===== src/rtl/reg_share_arbiter.sv =====
// Round-robin arbiter sharing one WIDTH-bit register between four requesters,
// with optional exclusive lock and a timeout that force-releases a stuck lock.
module reg_share_arbiter #(
  parameter int WIDTH   = 8,
  parameter int TIMEOUT = 16
) (
  input  logic               clk,
  input  logic               rst,
  input  logic [3:0]         req,
  input  logic [3:0]         lock,
  input  logic [4*WIDTH-1:0] wdata,
  output logic [3:0]         ack,
  output logic [WIDTH-1:0]   q,
  output logic [1:0]         owner,
  output logic               locked,
  output logic               timeout
);

  typedef enum logic {IDLE, LOCKED} state_t;

  localparam logic [7:0] CNT_LAST = 8'(TIMEOUT - 1);

  state_t           state, state_nx;
  logic [1:0]       ptr, ptr_nx, owner_nx;
  logic [7:0]       cnt, cnt_nx;
  logic [WIDTH-1:0] q_nx;
  logic [3:0]       ack_nx, eff;
  logic             locked_nx, timeout_nx;
  logic             win_vld;
  logic [1:0]       win;

  // A requester acked this cycle counts as served, so it cannot be granted twice in a row.
  assign eff = req & ~ack;

  always_comb begin
    win_vld = 1'b0;
    win     = ptr;
    for (int k = 3; k >= 0; k--) begin
      if (eff[ptr + 2'(k)]) begin
        win_vld = 1'b1;
        win     = ptr + 2'(k);
      end
    end
  end

  always_comb begin
    state_nx   = state;
    ptr_nx     = ptr;
    owner_nx   = owner;
    cnt_nx     = cnt;
    q_nx       = q;
    ack_nx     = 4'b0000;
    locked_nx  = locked;
    timeout_nx = 1'b0;
    case (state)
      IDLE: begin
        if (win_vld) begin
          q_nx     = wdata[win*WIDTH +: WIDTH];
          ack_nx   = 4'b0001 << win;
          owner_nx = win;
          ptr_nx   = win + 2'd1;
          if (lock[win]) begin
            state_nx  = LOCKED;
            locked_nx = 1'b1;
            cnt_nx    = 8'd0;
          end
        end
      end
      LOCKED: begin
        if (!lock[owner]) begin
          state_nx  = IDLE;
          locked_nx = 1'b0;
        end else if (cnt == CNT_LAST) begin
          state_nx   = IDLE;
          locked_nx  = 1'b0;
          timeout_nx = 1'b1;
          ptr_nx     = owner + 2'd1;
        end else begin
          cnt_nx = cnt + 8'd1;
        end
        // The owner's write is still served on the exit cycle.
        if (eff[owner]) begin
          q_nx   = wdata[owner*WIDTH +: WIDTH];
          ack_nx = 4'b0001 << owner;
        end
      end
      default: state_nx = IDLE;
    endcase
  end

  always_ff @(posedge clk or posedge rst) begin
    if (rst) begin
      state   <= IDLE;
      ptr     <= 2'd0;
      cnt     <= 8'd0;
      q       <= '0;
      ack     <= 4'b0000;
      owner   <= 2'd0;
      locked  <= 1'b0;
      timeout <= 1'b0;
    end else begin
      state   <= state_nx;
      ptr     <= ptr_nx;
      cnt     <= cnt_nx;
      q       <= q_nx;
      ack     <= ack_nx;
      owner   <= owner_nx;
      locked  <= locked_nx;
      timeout <= timeout_nx;
    end
  end

endmodule


===== config.mk =====
export PLATFORM = ihp-sg13g2
export DESIGN_NAME = reg_share_arbiter
export DESIGN_NICKNAME = d
export VERILOG_FILES = /design/src/rtl/reg_share_arbiter.sv
export SDC_FILE = /design/constraint.sdc
export NUM_CORES = 1
export LEC_CHECK = 0
export BUFFER_PORTS_ARGS = -buffer_cell sg13g2_buf_2
export CORE_ASPECT_RATIO = 0.5
export CORE_MARGIN = 35
export CORE_UTILIZATION = 40
export CTS_CLUSTER_DIAMETER = 100
export DETAILED_ROUTE_END_ITERATION = 10
export PLACE_DENSITY = 0.69
export RECOVER_POWER = 50
export SYNTH_ARGS = -nofsm -noshare
export SYNTH_HDL_FRONTEND = slang
export SYNTH_SLANG_ARGS = --single-unit

===== constraint.sdc =====
create_clock -name clk -period 2.6 [get_ports clk]
set_clock_uncertainty 0.05 [all_clocks]
set_input_delay 0.78 -clock clk [delete_from_list [all_inputs] [get_ports clk]]
set_output_delay 0.78 -clock clk [all_outputs]
set_load 0.02 [all_outputs]

===== ihp-sg13g2_excerpts/config.mk =====
# Excerpt of ihp-sg13g2/config.mk
# The design's config.mk overrides what is set with ?=.
export DONT_USE_CELLS += \
sg13g2_lgcp_1 \
sg13g2_sighold \
sg13g2_slgcp_1 \
sg13g2_dfrbp_2
export MIN_ROUTING_LAYER    ?= Metal2
export MAX_ROUTING_LAYER    ?= Metal5

===== ihp-sg13g2_excerpts/tech.lef =====
# Excerpt of ihp-sg13g2/lef/sg13g2_tech.lef
LAYER Metal1
  TYPE ROUTING ;
  DIRECTION HORIZONTAL ;
  PITCH 0.42 ;
  WIDTH 0.16 ;
END Metal1
LAYER Metal2
  TYPE ROUTING ;
  DIRECTION VERTICAL ;
  PITCH 0.48 ;
  WIDTH 0.20 ;
END Metal2
LAYER Metal3
  TYPE ROUTING ;
  DIRECTION HORIZONTAL ;
  PITCH 0.42 ;
  WIDTH 0.20 ;
END Metal3
LAYER Metal4
  TYPE ROUTING ;
  DIRECTION VERTICAL ;
  PITCH 0.48 ;
  WIDTH 0.20 ;
END Metal4
LAYER Metal5
  TYPE ROUTING ;
  DIRECTION HORIZONTAL ;
  PITCH 0.42 ;
  WIDTH 0.20 ;
END Metal5
# Excerpt of ihp-sg13g2/lef/sg13g2_stdcell.lef
SITE CoreSite
  CLASS CORE ;
  SIZE 0.48 BY 3.78 ;
END CoreSite

===== ihp-sg13g2_excerpts/setRC.tcl =====
# Excerpt of ihp-sg13g2/setRC.tcl
# Resistance in kohm and capacitance in pF, per um of wire. Final timing uses extracted values instead.
set_layer_rc -layer Metal2 -resistance 2.53519E-03 -capacitance 1.69121E-04
set_layer_rc -layer Metal3 -resistance 1.54329E-03 -capacitance 1.82832E-04
set_layer_rc -layer Metal4 -resistance 6.31424E-04 -capacitance 1.66454E-04
set_layer_rc -layer Metal5 -resistance 6.84051E-04 -capacitance 8.57431E-05
set_wire_rc -signal -resistance 2.07259E-03 -capacitance 1.73072E-04
set_wire_rc -clock -resistance 2.48603E-03 -capacitance 1.44812E-04

===== ihp-sg13g2_excerpts/cells.lib =====
/* An excerpt, not the whole library; the values are those that the flow read. It holds, for a
   selection of cell families, the type with the most instances after synthesis of the first run.
   Some cells of the worst setup path after synthesis of the first run are included. Some of that
   path's arcs have their delay table, with only the index points near the path's slews and loads.
   Of an arc's conditions, only those that set its delay on the path are kept. Everything else is
   left out. */
/* ihp-sg13g2/lib/sg13g2_stdcell_typ_1p20V_25C.lib */
library (sg13g2_stdcell_typ_1p20V_25C) {
  delay_model : table_lookup;
  capacitive_load_unit (1,pf);
  leakage_power_unit : "1pW";
  time_unit : "1ns";
  voltage_unit : "1V";
  nom_temperature : 25;
  nom_voltage : 1.2;
  operating_conditions (sg13g2_stdcell_typ_1p20V_25C) {
    process : 1;
    temperature : 25;
    voltage : 1.2;
  }
  lu_table_template (TIMING_DELAY_7x7ds1) {
    variable_1 : input_net_transition;
    variable_2 : total_output_net_capacitance;
  }
  cell (sg13g2_a221oi_1) {
    area : 14.5152;
    pin (Y) {
      direction : "output";
      function : "!((A1*A2)+(B1*B2)+C1)";
      max_capacitance : 0.3;
      timing () {
        related_pin : "B1";
        timing_sense : negative_unate;
        timing_type : combinational;
        when : "(A1 * !A2 * B2 * !C1)";
        cell_rise (TIMING_DELAY_7x7ds1) {
          index_1 ("0.0186, 0.0966");
          index_2 ("0.001, 0.0234");
          values ( \
            "0.0954356, 0.296232", \
            "0.122105, 0.32595" \
          );
        }
      }
    }
    pin (A1) {
      direction : "input";
      capacitance : 0.00296655;
      rise_capacitance : 0.00294125;
      fall_capacitance : 0.00299185;
    }
    pin (A2) {
      direction : "input";
      capacitance : 0.00300247;
      rise_capacitance : 0.00305076;
      fall_capacitance : 0.00295419;
    }
    pin (B1) {
      direction : "input";
      capacitance : 0.00292453;
      rise_capacitance : 0.00291621;
      fall_capacitance : 0.00293285;
    }
    pin (B2) {
      direction : "input";
      capacitance : 0.00302059;
      rise_capacitance : 0.00308525;
      fall_capacitance : 0.00295594;
    }
    pin (C1) {
      direction : "input";
      capacitance : 0.0028559;
      rise_capacitance : 0.00293337;
      fall_capacitance : 0.00277843;
    }
  }
  cell (sg13g2_buf_4) {
    area : 14.5152;
    pin (X) {
      direction : "output";
      function : "A";
      max_capacitance : 1.2;
      timing () {
        related_pin : "A";
        timing_sense : positive_unate;
        timing_type : combinational;
        cell_rise (TIMING_DELAY_7x7ds1) {
          index_1 ("0.0966, 0.174");
          index_2 ("0.001, 0.0936");
          values ( \
            "0.112562, 0.189354", \
            "0.142069, 0.221334" \
          );
        }
      }
    }
    pin (A) {
      direction : "input";
      capacitance : 0.00370215;
      rise_capacitance : 0.0038592;
      fall_capacitance : 0.00354511;
    }
  }
  cell (sg13g2_buf_8) {
    area : 23.5872;
    pin (X) {
      direction : "output";
      function : "A";
      max_capacitance : 2.4;
      timing () {
        related_pin : "A";
        timing_sense : positive_unate;
        timing_type : combinational;
        cell_rise (TIMING_DELAY_7x7ds1) {
          index_1 ("0.0186, 0.0966, 0.174");
          index_2 ("0.001, 0.1872");
          values ( \
            "0.0558704, 0.128711", \
            "0.0936785, 0.167695", \
            "0.118276, 0.194256" \
          );
        }
      }
    }
    pin (A) {
      direction : "input";
      capacitance : 0.00856578;
      rise_capacitance : 0.00870885;
      fall_capacitance : 0.00842272;
    }
  }
  cell (sg13g2_dfrbpq_1) {
    area : 48.9888;
    cell_leakage_power : 510.516;
    pin (Q) {
      direction : "output";
      function : "IQ";
      max_capacitance : 0.3;
    }
    pin (CLK) {
      direction : "input";
      capacitance : 0.00276968;
      rise_capacitance : 0.00296935;
      fall_capacitance : 0.00253673;
    }
    pin (D) {
      direction : "input";
      capacitance : 0.00141962;
      rise_capacitance : 0.00140953;
      fall_capacitance : 0.00142972;
    }
    pin (RESET_B) {
      direction : "input";
      capacitance : 0.00508666;
      rise_capacitance : 0.00509659;
      fall_capacitance : 0.00507838;
    }
    ff (IQ,IQN) {
      clear : "RESET_B'";
      clocked_on : "CLK";
      next_state : "D";
    }
  }
  cell (sg13g2_mux2_1) {
    area : 18.144;
    cell_leakage_power : 246.339;
    pin (X) {
      direction : "output";
      function : "(!S*A0)+(S*A1)";
      max_capacitance : 0.3;
      timing () {
        related_pin : "S";
        timing_sense : negative_unate;
        timing_type : combinational;
        when : "(A0 * !A1)";
        cell_fall (TIMING_DELAY_7x7ds1) {
          index_1 ("0.0186, 0.0966");
          index_2 ("0.001, 0.0234");
          values ( \
            "0.138607, 0.204684", \
            "0.171992, 0.237997" \
          );
        }
      }
    }
    pin (A0) {
      direction : "input";
      capacitance : 0.00278055;
      rise_capacitance : 0.00282301;
      fall_capacitance : 0.00273808;
    }
    pin (A1) {
      direction : "input";
      capacitance : 0.00288461;
      rise_capacitance : 0.0029269;
      fall_capacitance : 0.00284232;
    }
    pin (S) {
      direction : "input";
      capacitance : 0.00505031;
      rise_capacitance : 0.00509659;
      fall_capacitance : 0.00500403;
    }
  }
  cell (sg13g2_nor2_1) {
    area : 7.2576;
    cell_leakage_power : 82.9235;
    pin (Y) {
      direction : "output";
      function : "!(A+B)";
      max_capacitance : 0.3;
    }
    pin (A) {
      direction : "input";
      capacitance : 0.00304068;
      rise_capacitance : 0.00301218;
      fall_capacitance : 0.00306918;
    }
    pin (B) {
      direction : "input";
      capacitance : 0.00291906;
      rise_capacitance : 0.00299277;
      fall_capacitance : 0.00284534;
    }
  }
  cell (sg13g2_nor2b_1) {
    area : 9.072;
    pin (Y) {
      direction : "output";
      function : "!(A+!B_N)";
      max_capacitance : 0.3;
      timing () {
        related_pin : "B_N";
        timing_sense : positive_unate;
        timing_type : combinational;
        cell_fall (TIMING_DELAY_7x7ds1) {
          index_1 ("0.0186, 0.0966");
          index_2 ("0.001, 0.0234");
          values ( \
            "0.0589287, 0.112919", \
            "0.0923238, 0.147495" \
          );
        }
      }
    }
    pin (A) {
      direction : "input";
      capacitance : 0.00292348;
      rise_capacitance : 0.00299738;
      fall_capacitance : 0.00284958;
    }
    pin (B_N) {
      direction : "input";
      capacitance : 0.00226593;
      rise_capacitance : 0.00229613;
      fall_capacitance : 0.00223574;
    }
  }
  cell (sg13g2_o21ai_1) {
    area : 9.072;
    cell_leakage_power : 126.64;
    pin (Y) {
      direction : "output";
      function : "!((A1+A2)*B1)";
      max_capacitance : 0.3;
      timing () {
        related_pin : "A1";
        timing_sense : negative_unate;
        timing_type : combinational;
        cell_fall (TIMING_DELAY_7x7ds1) {
          index_1 ("0.0186, 0.0966, 0.174");
          index_2 ("0.001, 0.0234, 0.039");
          values ( \
            "0.0463427, 0.141384, 0.206096", \
            "0.0732122, 0.176555, 0.241735", \
            "0.089886, 0.206298, 0.274053" \
          );
        }
      }
      timing () {
        related_pin : "B1";
        timing_sense : negative_unate;
        timing_type : combinational;
        when : "(!A1 * A2)";
        cell_fall (TIMING_DELAY_7x7ds1) {
          index_1 ("0.0186, 0.0966, 0.174");
          index_2 ("0.001, 0.0234");
          values ( \
            "0.0305325, 0.125421", \
            "0.0513187, 0.164905", \
            "0.0623565, 0.198658" \
          );
        }
      }
    }
    pin (A1) {
      direction : "input";
      capacitance : 0.00337155;
      rise_capacitance : 0.00346418;
      fall_capacitance : 0.00327892;
    }
    pin (A2) {
      direction : "input";
      capacitance : 0.0033406;
      rise_capacitance : 0.00352754;
      fall_capacitance : 0.00315366;
    }
    pin (B1) {
      direction : "input";
      capacitance : 0.00320963;
      rise_capacitance : 0.00329962;
      fall_capacitance : 0.00311964;
    }
  }
}

The excerpt's cells in the synthesized netlist of the first run:

Cells by type
* dfrbpq_1: count 27, area 1322.7 µm²
* o21ai_1: count 18, area 163.3 µm²
* mux2_1: count 17, area 308.4 µm²
* nor2_1: count 14, area 101.6 µm²
* buf_4: count 4, area 58.1 µm²
* nor2b_1: count 4, area 36.3 µm²
* buf_8: count 2, area 47.2 µm²
* a221oi_1: count 1, area 14.5 µm²
* other types (24): count 110, area 1365.8 µm²
* total: count 197, area 3417.9 µm²

Cell delays on the worst setup path before layout of the first run:

OpenSTA, ideal clock, no wires.

* kind: input-to-reg
* arrival at the input port: 0.7800 ns

Arcs
* nor2b_1: arc B_N->Y, transitions fall->fall, slew at the input 0.0000 ns, load 0.0122 pF, cell delay 0.0778 ns, arrival at the output 0.8578 ns
* o21ai_1: arc A1->Y, transitions fall->rise, slew at the input 0.0610 ns, load 0.0033 pF, cell delay 0.0987 ns, arrival at the output 0.9565 ns
* o21ai_1: arc B1->Y, transitions rise->fall, slew at the input 0.0736 ns, load 0.0029 pF, cell delay 0.0545 ns, arrival at the output 1.0110 ns
* a221oi_1: arc B1->Y, transitions fall->rise, slew at the input 0.0432 ns, load 0.0039 pF, cell delay 0.1296 ns, arrival at the output 1.1406 ns
* buf_4: arc A->X, transitions rise->rise, slew at the input 0.1193 ns, load 0.0276 pF, cell delay 0.1435 ns, arrival at the output 1.2841 ns
* buf_8: arc A->X, transitions rise->rise, slew at the input 0.0481 ns, load 0.0510 pF, cell delay 0.0898 ns, arrival at the output 1.3739 ns
* mux2_1: arc S->X, transitions rise->fall, slew at the input 0.0397 ns, load 0.0032 pF, cell delay 0.1540 ns, arrival at the output 1.5279 ns
* o21ai_1: arc A2->Y, transitions fall->rise, slew at the input 0.0352 ns, load 0.0035 pF, cell delay 0.0823 ns, arrival at the output 1.6102 ns
* o21ai_1: arc A1->Y, transitions rise->fall, slew at the input 0.0755 ns, load 0.0014 pF, cell delay 0.0679 ns, arrival at the output 1.6780 ns

* data arrival time: 1.6780 ns
* data required time: 2.4268 ns
* setup slack: 0.7488 ns

==> impl_metrics.toml, run 1 <==
[timing]
max_freq_ghz = 0.487
final-hold-violation-count = 0
worstMarginPinSlew_ns = 0.313
drv_fanout = 0
setup_viol = 0
rsz0062_at_grt = "false"
post-route-min-period_ns = 2.05
relSlewSlack_pct = 87.5
period_share_pct = 79.0
slew_viol_final = 0
final.setup.tns_ns = 0

[worst_hold_path]
hp-class = "flip-flop to flip-flop"

[final_layout]
nNetsFinal = 306
seqCellArea_um2 = 1320
multi_input_comb_area_um2 = 1860
fin_util_pct = 49.9
antenna_cells = 0
layout_commonest_cell = "buf_2"
postLayoutCellArea_um2 = 3940
final_cells = 263
layout_common_cells = "buf_2, buf_1, dfrbpq_1"
area.growth.synth_to_final_pct = 15.3
fillCellCount = 456
drive_above_1_share_pct = 20.2

[clock_network]
root_buffer = "buf_4"
cts_buffers = 5
clockBufferDepth = 2
htreeDepth = 2
cts_tree = "built"
cts_hold_buf = 0
clk_pin_slew_ns = 0.05
cts_setup_buffers = 0
ctsResizeCount = 0
clock_latency_ns = 0.19
numClockSinks = 27

[synth]
yosysTopAreaCell = "dfrbpq_1"
syn_inst = 197
ys_seq_elements = 27
ys_seq_area_share_pct = 38.7
yosysWarningCount = 1
synth_area_leaders = "dfrbpq_1, mux4_1, mux2_1, o21ai_1, a22oi_1"
synth-main-ff-cell = "dfrbpq_1"
synth.distinct_cells = 32
synth_top_area_share_pct = 38.7
synth_nets = 239
avgSynthCellArea_um2 = 17.4
netlist_area_um2 = 3420

[run_status]
outcome = "finished, final reports clean"

[place]
dp_hpwl_mm = 6.81
place.gp.congestion = 0.517
placed_area_um2 = 3890
io_buffers = 57
dp.cells = 257

[critical_path]
start_kind = "input port"
critPathTopFamily = "compound AO/OA/AOI/OAI gates"
arrival_ns = 2.07
crit_path_top_delay_cell = "buf_1"
crit_chain = "buf_2 > nor2b_1 > o21ai_1 > o21ai_1 > a221oi_1 > buf_1 > buf_1 > mux2_1 > a21oi_1 > a22oi_1"
crit_path_max_incr_delay_ns = 0.24
crit_path_end_kind = "flip-flop"
cp_max_fo = 8
crit_type = "input port to flip-flop"
critPathBufInv = 3
required_ns = 2.62

[die]
die_x_um = 201
nWellTaps = 0
num_rows = 16
io_pins = 58
die_area_um2 = 27200
die_h_um = 135
initial_core_util_pct = 43.3
core-area_um2 = 7900

[grt]
grt_max_degree = 9
grt_remaining_overflow = 0
track_usage_pct = 4.01
grt_pass1_vias = 1729
antenna_found_initial = 0
grt_pass1_wl_mm = 12.2

[pwr]
ir_worst_vdd_uv = 3470
p_per_area_nw_per_um2 = 533
leakagePower_nw = 270

[route]
wire_per_inst_um = 30.9
drt_pre_antenna_iters = 4
metal3_length_mm = 3.26
vias = 1651
wl_metal2_mm = 4.71
ant_nets = 0
wl_metal4_um = 171
vias_per_cell = 6.28
wl_mm = 8.14
drt_iter0_drc = 88
drc_errors = 0

[run]
drv_cap = 0
-- cells in the mapped netlist (2+ instances only) --
library cell,instances
nand2b_1,7
and2_1,7
a22oi_1,12
nor4_1,2
buf_2,3
nor2b_1,4
buf_8,2
dfrbpq_1,27
nand3_1,6
mux2_1,17
inv_1,12
xnor2_1,3
nand2b_2,2
nand2_1,11
nor3_1,2
nor2_1,14
a21o_1,3
buf_1,4
buf_4,4
nand4_1,3
a21oi_1,9
mux4_1,11
o21ai_1,18
xor2_1,6
-- metal layers --
layer / vias up / GRT usage [%] / share of wire [%]
Metal5: - / 0 / 0
Metal4: 0 / 0 / 2.1
Metal3: 32 / 5.88 / 40
Metal2: 753 / 10.7 / 58
Metal1: 866 / - / -
-- through the flow --
step	total power, mW	hold WS [ns]	worst slack (ns)
2_1_floorplan	1.76	0.241	0.749
3_3_place_gp	1.95	0.223	0.436
3_5_place_dp	1.97	0.228	0.357
4_1_cts	2.13	0.242	0.568
5_1_grt	2.23	0.262	0.460
6_report	2.10	0.238	0.547
-- state kept, by name (all words and copies together) (netlist names) --
register,flops
ack,4
q,8
locked,1
timeout,1
state,1
owner,2
cnt,8
ptr,2
-- logic make-up after synthesis --
group | synth area share [%]
xor gates and xnor gates | 3.82
and+or+nand+nor | 16.4
AOI/OAI and AO/OA | 12.9
buffers and inverters | 6.85
DFF | 38.7
muxes | 21.3
-- worst reg2reg max path, stage by stage (launching register included) --
cell and delay, ns:
dfrbpq_1 0.19, nand2b_2 0.16, nand2_1 0.06, o21ai_1 0.05, a221oi_1 0.19, buf_1 0.18
buf_1 0.24, mux2_1 0.21, a21oi_1 0.09, a22oi_1 0.06
-- final cells by class --
cell class                 count  area share (%)
timing repair buffer          73            15.4
clock buffer                   5            1.84
inverter                      13            1.84
clock inverter                 1           0.138
multi-input combinational    144            47.2
sequential                    27            33.6
-- where the power goes --
| part | internal (mW) | total, mW | switching, mW |
|---|---|---|---|
| Sequential | 0.793 | 0.863 | 0.0706 |
| Combinational | 0.522 | 1.08 | 0.559 |
| Clock | 0.0723 | 0.156 | 0.0838 |
-- path summary, 6_finish.rpt --
path | slack [ns] | from | to | depth (start not counted)
max in group asynchronous | 1.17 | rst | ack[1] | 4
worst max register to register | 0.98 | ack[3] | q[4] | 9
worst min register to register | 0.24 | q[2] | q[2] | 2
min in group asynchronous | 0.78 | rst | q[0] | 2
worst max-delay path | 0.55 | req[0] | q[4] | 10
worst min-delay path | 0.24 | q[2] | q[2] | 2
(Power assumes the default switching activity.)
==> run 2: changes to the inputs <==
- ABC_AREA: not set -> 1
- PLACE_DENSITY: 0.69 -> 0.68
- clock period: 2.6 -> 2.1 ns (I/O delays scaled with it)
==> run 2 against run 1 <==
Utilization down 0.12 points. Die area up 4.5%. Combinational power up 68%. Count of clock-buffer cells in the layout unchanged. Setup slack worse by 0.28 ns. First-iteration DRC count up 100%. Largest power group unchanged. Final area up 9.9%. Via count up 38%. Global-route usage up 0.38 points.
==> impl_metrics.toml, run 2 <==
[grt]
grt_remaining_overflow = 0
grt_pass1_vias = 2345
grt_pass1_wl_mm = 14.8
track_usage_pct = 4.39
antenna_found_initial = 0
grt_max_degree = 9

[die]
die_area_um2 = 28400
initial_core_util_pct = 42.4
nWellTaps = 0
die_h_um = 138
io_pins = 58
core-area_um2 = 8700
num_rows = 17
die_x_um = 206

[critical_path]
required_ns = 2.13
crit_type = "input port to flip-flop"
worstReg2RegEnd = "cnt[3]"
arrival_ns = 1.86
cp-endpoint = "cnt[3]"
crit_path_end_kind = "flip-flop"
cp-startpoint = "req[1]"
reg2reg_depth = 13
r2r-start = "ptr[0]"
start_kind = "input port"
r2r_slack_ns = 0.38
cp_max_fo = 8

[worst_hold_path]
hp-class = "flip-flop to flip-flop"

[clock_network]
cts_hold_buf = 0
cts_tree = "built"
clock_latency_ns = 0.19
cts_buffers = 5
numClockSinks = 27
clockBufferDepth = 2
cts_setup_buffers = 0
ctsResizeCount = 0
clk_pin_slew_ns = 0.05
root_buffer = "buf_4"
htreeDepth = 2

[route]
vias = 2284
drt_pre_antenna_iters = 4
metal3_length_mm = 3.82
wl_metal2_mm = 5.53
wire_per_inst_um = 25.3
wl_mm = 9.72
drt_iter0_drc = 180
ant_nets = 0
drc_errors = 0
vias_per_cell = 5.95
wl_metal4_um = 372

[synth]
synth_nets = 346
yosysTopAreaCell = "dfrbpq_1"
synth_xor_area_share_pct = 0.786
synth_area_leaders = "dfrbpq_1, nand2_1, nand3_1, a22oi_1, a21oi_1"
netlist_area_um2 = 3690
syn_inst = 304
synth.distinct_cells = 25
synthMuxAreaShare_pct = 0
synth_comb_area_leader = "simple AND/OR/NAND/NOR gates"
yosysWarningCount = 1
synth-main-ff-cell = "dfrbpq_1"
synth_simple_gate_area_share_pct = 34.9
synth_compound_area_share_pct = 18.0
avgSynthCellArea_um2 = 12.1
ys_top_cells_by_count = "nand2_1, nand3_1, inv_1, dfrbpq_1, a21oi_1"
yosysMostFrequentCell = "nand2_1"
ys_seq_elements = 27
ys_seq_area_share_pct = 35.8
synth_top_area_share_pct = 35.8

[timing]
period_share_pct = 87.2
final-hold-violation-count = 0
max_freq_ghz = 0.546
setup_viol = 0
worstMarginPinSlew_ns = 0.255
setup_slack_ns = 0.269
post-route-min-period_ns = 1.83
drv_fanout = 0
slew_viol_final = 0
relSlewSlack_pct = 89.8
final.setup.tns_ns = 0
rsz0062_at_grt = "false"

[final_layout]
antenna_cells = 0
multi_input_comb_area_um2 = 1980
drive_above_1_share_pct = 20.6
nNetsFinal = 427
layout_common_cells = "nand2_1, buf_2, nand3_1"
layout_commonest_cell = "nand2_1"
postLayoutCellArea_um2 = 4330
seqCellArea_um2 = 1320
final_cells = 384
fin_util_pct = 49.8
area.growth.synth_to_final_pct = 17.3
fillCellCount = 548
reg_top3 = "cnt: 8 flops, q: 8 flops, ack: 4 flops"

[place]
dp_hpwl_mm = 8.20
dp.cells = 378
place.gp.congestion = 0.488
placed_area_um2 = 4270
place_ws_ns = 0.0824
io_buffers = 57

[pwr]
leakagePower_nw = 289
ir_worst_vdd_uv = 9440
p_per_area_nw_per_um2 = 715

[run_status]
outcome = "finished, final reports clean"

[run]
drv_cap = 0
run 2: logic make-up after synthesis:
family | Yosys count
simple gates | 154
compound gates | 69
buf+inv | 52
flops | 27
xor+xnor | 2
run 2: metrics by stage:
stage | total power, mW | hold WS, ns
after CTS | 3.11 | 0.252
final | 3.10 | 0.244
after detailed placement | 2.91 | 0.233
after global routing | 3.34 | 0.271
after floorplan | 2.42 | 0.228
after global placement | 2.87 | 0.234
run 2: routing by layer:
layer / global-route usage, % / up-vias / share of wire, %
Metal4: 0.165 / 0 / 3.8
Metal2: 11.3 / 1021 / 57
Metal3: 6.58 / 73 / 39
Metal1: - / 1190 / -
Metal5: 0 / - / 0
run 2: worst max-delay path: stages:
cell and delay [ns]:
buf_2 0.06, nand3_1 0.10, nand2_1 0.10, nand2_2 0.06
o21ai_1 0.05, nand3_1 0.09, nand2_1 0.06, nand2_2 0.11
inv_1 0.13, nand3_1 0.12, nand3_1 0.07, buf_2 0.14
nand3_1 0.10, nand2_1 0.04
run 2: final cells by class:
cell class,count,area share (%)
multi-input cells,225,45.8
inverters,45,6.16
clock buffers,5,1.68
clock inverters,1,0.126
repair buffers,81,15.7
flip-flops and latches,27,30.5
run 2: how the worst min path moves through the flow:
stage / depth (start not counted) / from / end / slack (ns)
after global placement: 2 / q[0] / q[0] / 0.23
final: 2 / q[2] / q[2] / 0.24
after floorplan: 2 / cnt[2] / cnt[2] / 0.23
after global routing: 2 / q[1] / q[1] / 0.27
after detailed placement: 2 / q[2] / q[2] / 0.23
after CTS: 2 / q[2] / q[2] / 0.25
run 2: power by group:
part	internal, mW	total [mW]	switching (mW)
sequential	0.993	1.09	0.100
clock	0.0895	0.192	0.102
combinational	0.609	1.81	1.20
==> run 3: changes to the inputs <==
--- a/constraint.sdc
+++ b/constraint.sdc
@@ -3,3 +3,3 @@
 set_input_delay 0.63 -clock clk [delete_from_list [all_inputs] [get_ports clk]]
 set_output_delay 0.63 -clock clk [all_outputs]
-set_load 0.02 [all_outputs]
+set_load 0.05 [all_outputs]
==> run 3 against run 2 <==
First-iteration DRC count is the same. Register-to-register slack is essentially flat. Global-route usage is the same. Sequential share of layout area is essentially flat. Cell count is the same. Critical path type unchanged.
==> impl_metrics.toml, run 3 (synthesized netlist as in run 2, its figures left out) <==
[run_status]
outcome = "finished, final reports clean"

[clock_network]
cts_hold_buf = 0
htreeDepth = 2
cts_buffers = 5
clk_pin_slew_ns = 0.05
root_buffer = "buf_4"
clock_latency_ns = 0.19
numClockSinks = 27
cts_tree = "built"
clockBufferDepth = 2
ctsResizeCount = 0
cts_setup_buffers = 0

[pwr]
p_per_area_nw_per_um2 = 746
leakagePower_nw = 289
p_sw_mw = 1.54
p_int_mw = 1.70
seq_power_share_pct = 33.8
clkPwrFrac_pct = 5.9
combPwrFrac_pct = 60.2
swShare_pct = 47.5
ir_worst_vdd_uv = 9420

[die]
die_x_um = 206
initial_core_util_pct = 42.4
num_rows = 17
die_area_um2 = 28400
io_pins = 58
nWellTaps = 0
core-area_um2 = 8700
die_h_um = 138

[final_layout]
nNetsFinal = 427
layout_commonest_cell = "nand2_1"
fillCellCount = 548
reg_top3 = "cnt: 8 flops, q: 8 flops, ack: 4 flops"
postLayoutCellArea_um2 = 4330
final_cells = 384
antenna_cells = 0
drive_above_1_share_pct = 21.1
area.growth.synth_to_final_pct = 17.4
multi_input_comb_area_um2 = 1980
layout_common_cells = "nand2_1, buf_2, nand3_1"
seqCellArea_um2 = 1320

[timing]
max_freq_ghz = 0.546
drv_fanout = 0
worstMarginPinSlew_ns = 0.255
post-route-min-period_ns = 1.83
final.setup.tns_ns = 0
rsz0062_at_grt = "false"
period_share_pct = 87.2
slew_viol_final = 0
setup_viol = 0
relSlewSlack_pct = 89.8
final-hold-violation-count = 0
timing.hold.ws_ns = 0.244

[critical_path]
cp_max_fo = 8
cp_common_cell = "nand3_1"
crit_path_max_incr_delay_ns = 0.14
crit_path_end_kind = "flip-flop"
crit_type = "input port to flip-flop"
crit_chain = "buf_2 > nand3_1 > nand2_1 > nand2_2 > o21ai_1 > nand3_1 > nand2_1 > nand2_2 > inv_1 > nand3_1 > nand3_1 > buf_2 > nand3_1 > nand2_1"
required_ns = 2.13
start_kind = "input port"
arrival_ns = 1.86
crit_path_top_delay_cell = "buf_2"

[worst_hold_path]
hp-class = "flip-flop to flip-flop"

[grt]
grt_max_degree = 9
metal4_usage_pct = 0.165
metal2_usage_pct = 11.3
antenna_found_initial = 0
track_usage_pct = 4.39
grt_pass1_wl_mm = 14.8
grt_remaining_overflow = 0
grtUsagemetal3_pct = 6.58
grt_pass1_vias = 2345
grt-busiest-layer = "Metal2"

[route]
drt_pre_antenna_iters = 4
wl_metal4_um = 372
drc_errors = 0
metal3_length_mm = 3.83
drt_iter0_drc = 180
vias_per_cell = 5.96
wire_per_inst_um = 25.3
wl_metal2_mm = 5.52
ant_nets = 0
vias = 2287
wl_mm = 9.72

[place]
placed_area_um2 = 4270
dp.cells = 378
dp_hpwl_mm = 8.20
io_buffers = 57
place.gp.congestion = 0.488

[run]
drv_cap = 0
[run 3: changes by cell type in the layout (fill, tap and decap cells not counted)]
cell	before	now
buf_1	31	29
buf_2	50	52
[run 3: per-stage QoR]
step / worst slack, ns / power, mW / utilization [%]
after global routing: 0.141 / 3.48 / 49.8
final: 0.269 / 3.23 / 49.8
after CTS: 0.281 / 3.25 / 50.0
after global placement: 0.115 / 3.00 / 49.1
after detailed placement: 0.0824 / 3.05 / 49.1
after floorplan: 0.362 / 2.55 / -
[run 3: path summary, 6_finish.rpt]
kind                         from     end  slack [ns]  cells past startpoint
hold reg to reg              q[2]    q[2]        0.24                      2
setup reg to reg           ptr[0]  cnt[3]        0.38                     13
min in group asynchronous     rst  cnt[3]        0.74                      2
max in group asynchronous     rst  ack[0]        0.93                      3
hold / removal               q[2]    q[2]        0.24                      2
setup / recovery           req[1]  cnt[3]        0.27                     14
[run 3: layer usage]
| layer | vias to the layer above | part of all wire (%) |
|---|---|---|
| Metal4 | 0 | 3.8 |
| Metal3 | 73 | 39 |
| Metal5 | - | 0 |
| Metal1 | 1190 | - |
| Metal2 | 1024 | 57 |
[run 3: critical path: cells and delay by family]
family / cells / cell delay [ns]
AO/OA/AOI/OAI: 1 / 0.05
AND/OR/NAND/NOR: 10 / 0.85
buffers and inverters: 3 / 0.33
[run 3: power groups by stage]
stage | Combinational (mW) | Clock [mW] | Sequential [mW]
final | 1.95 | 0.191 | 1.09
after global routing | 2.16 | 0.212 | 1.11
after CTS | 1.95 | 0.200 | 1.10
after detailed placement | 1.94 | 0 | 1.11
after global placement | 1.90 | 0 | 1.10
after floorplan | 1.28 | 0 | 1.27
[run 3: final cells by class]
class	instances	area share (%)
clock inverter	1	0.126
timing repair buffer	81	15.7
sequential	27	30.5
clock buffer	5	1.67
multi-input combinational	225	45.8
inverter	45	6.15
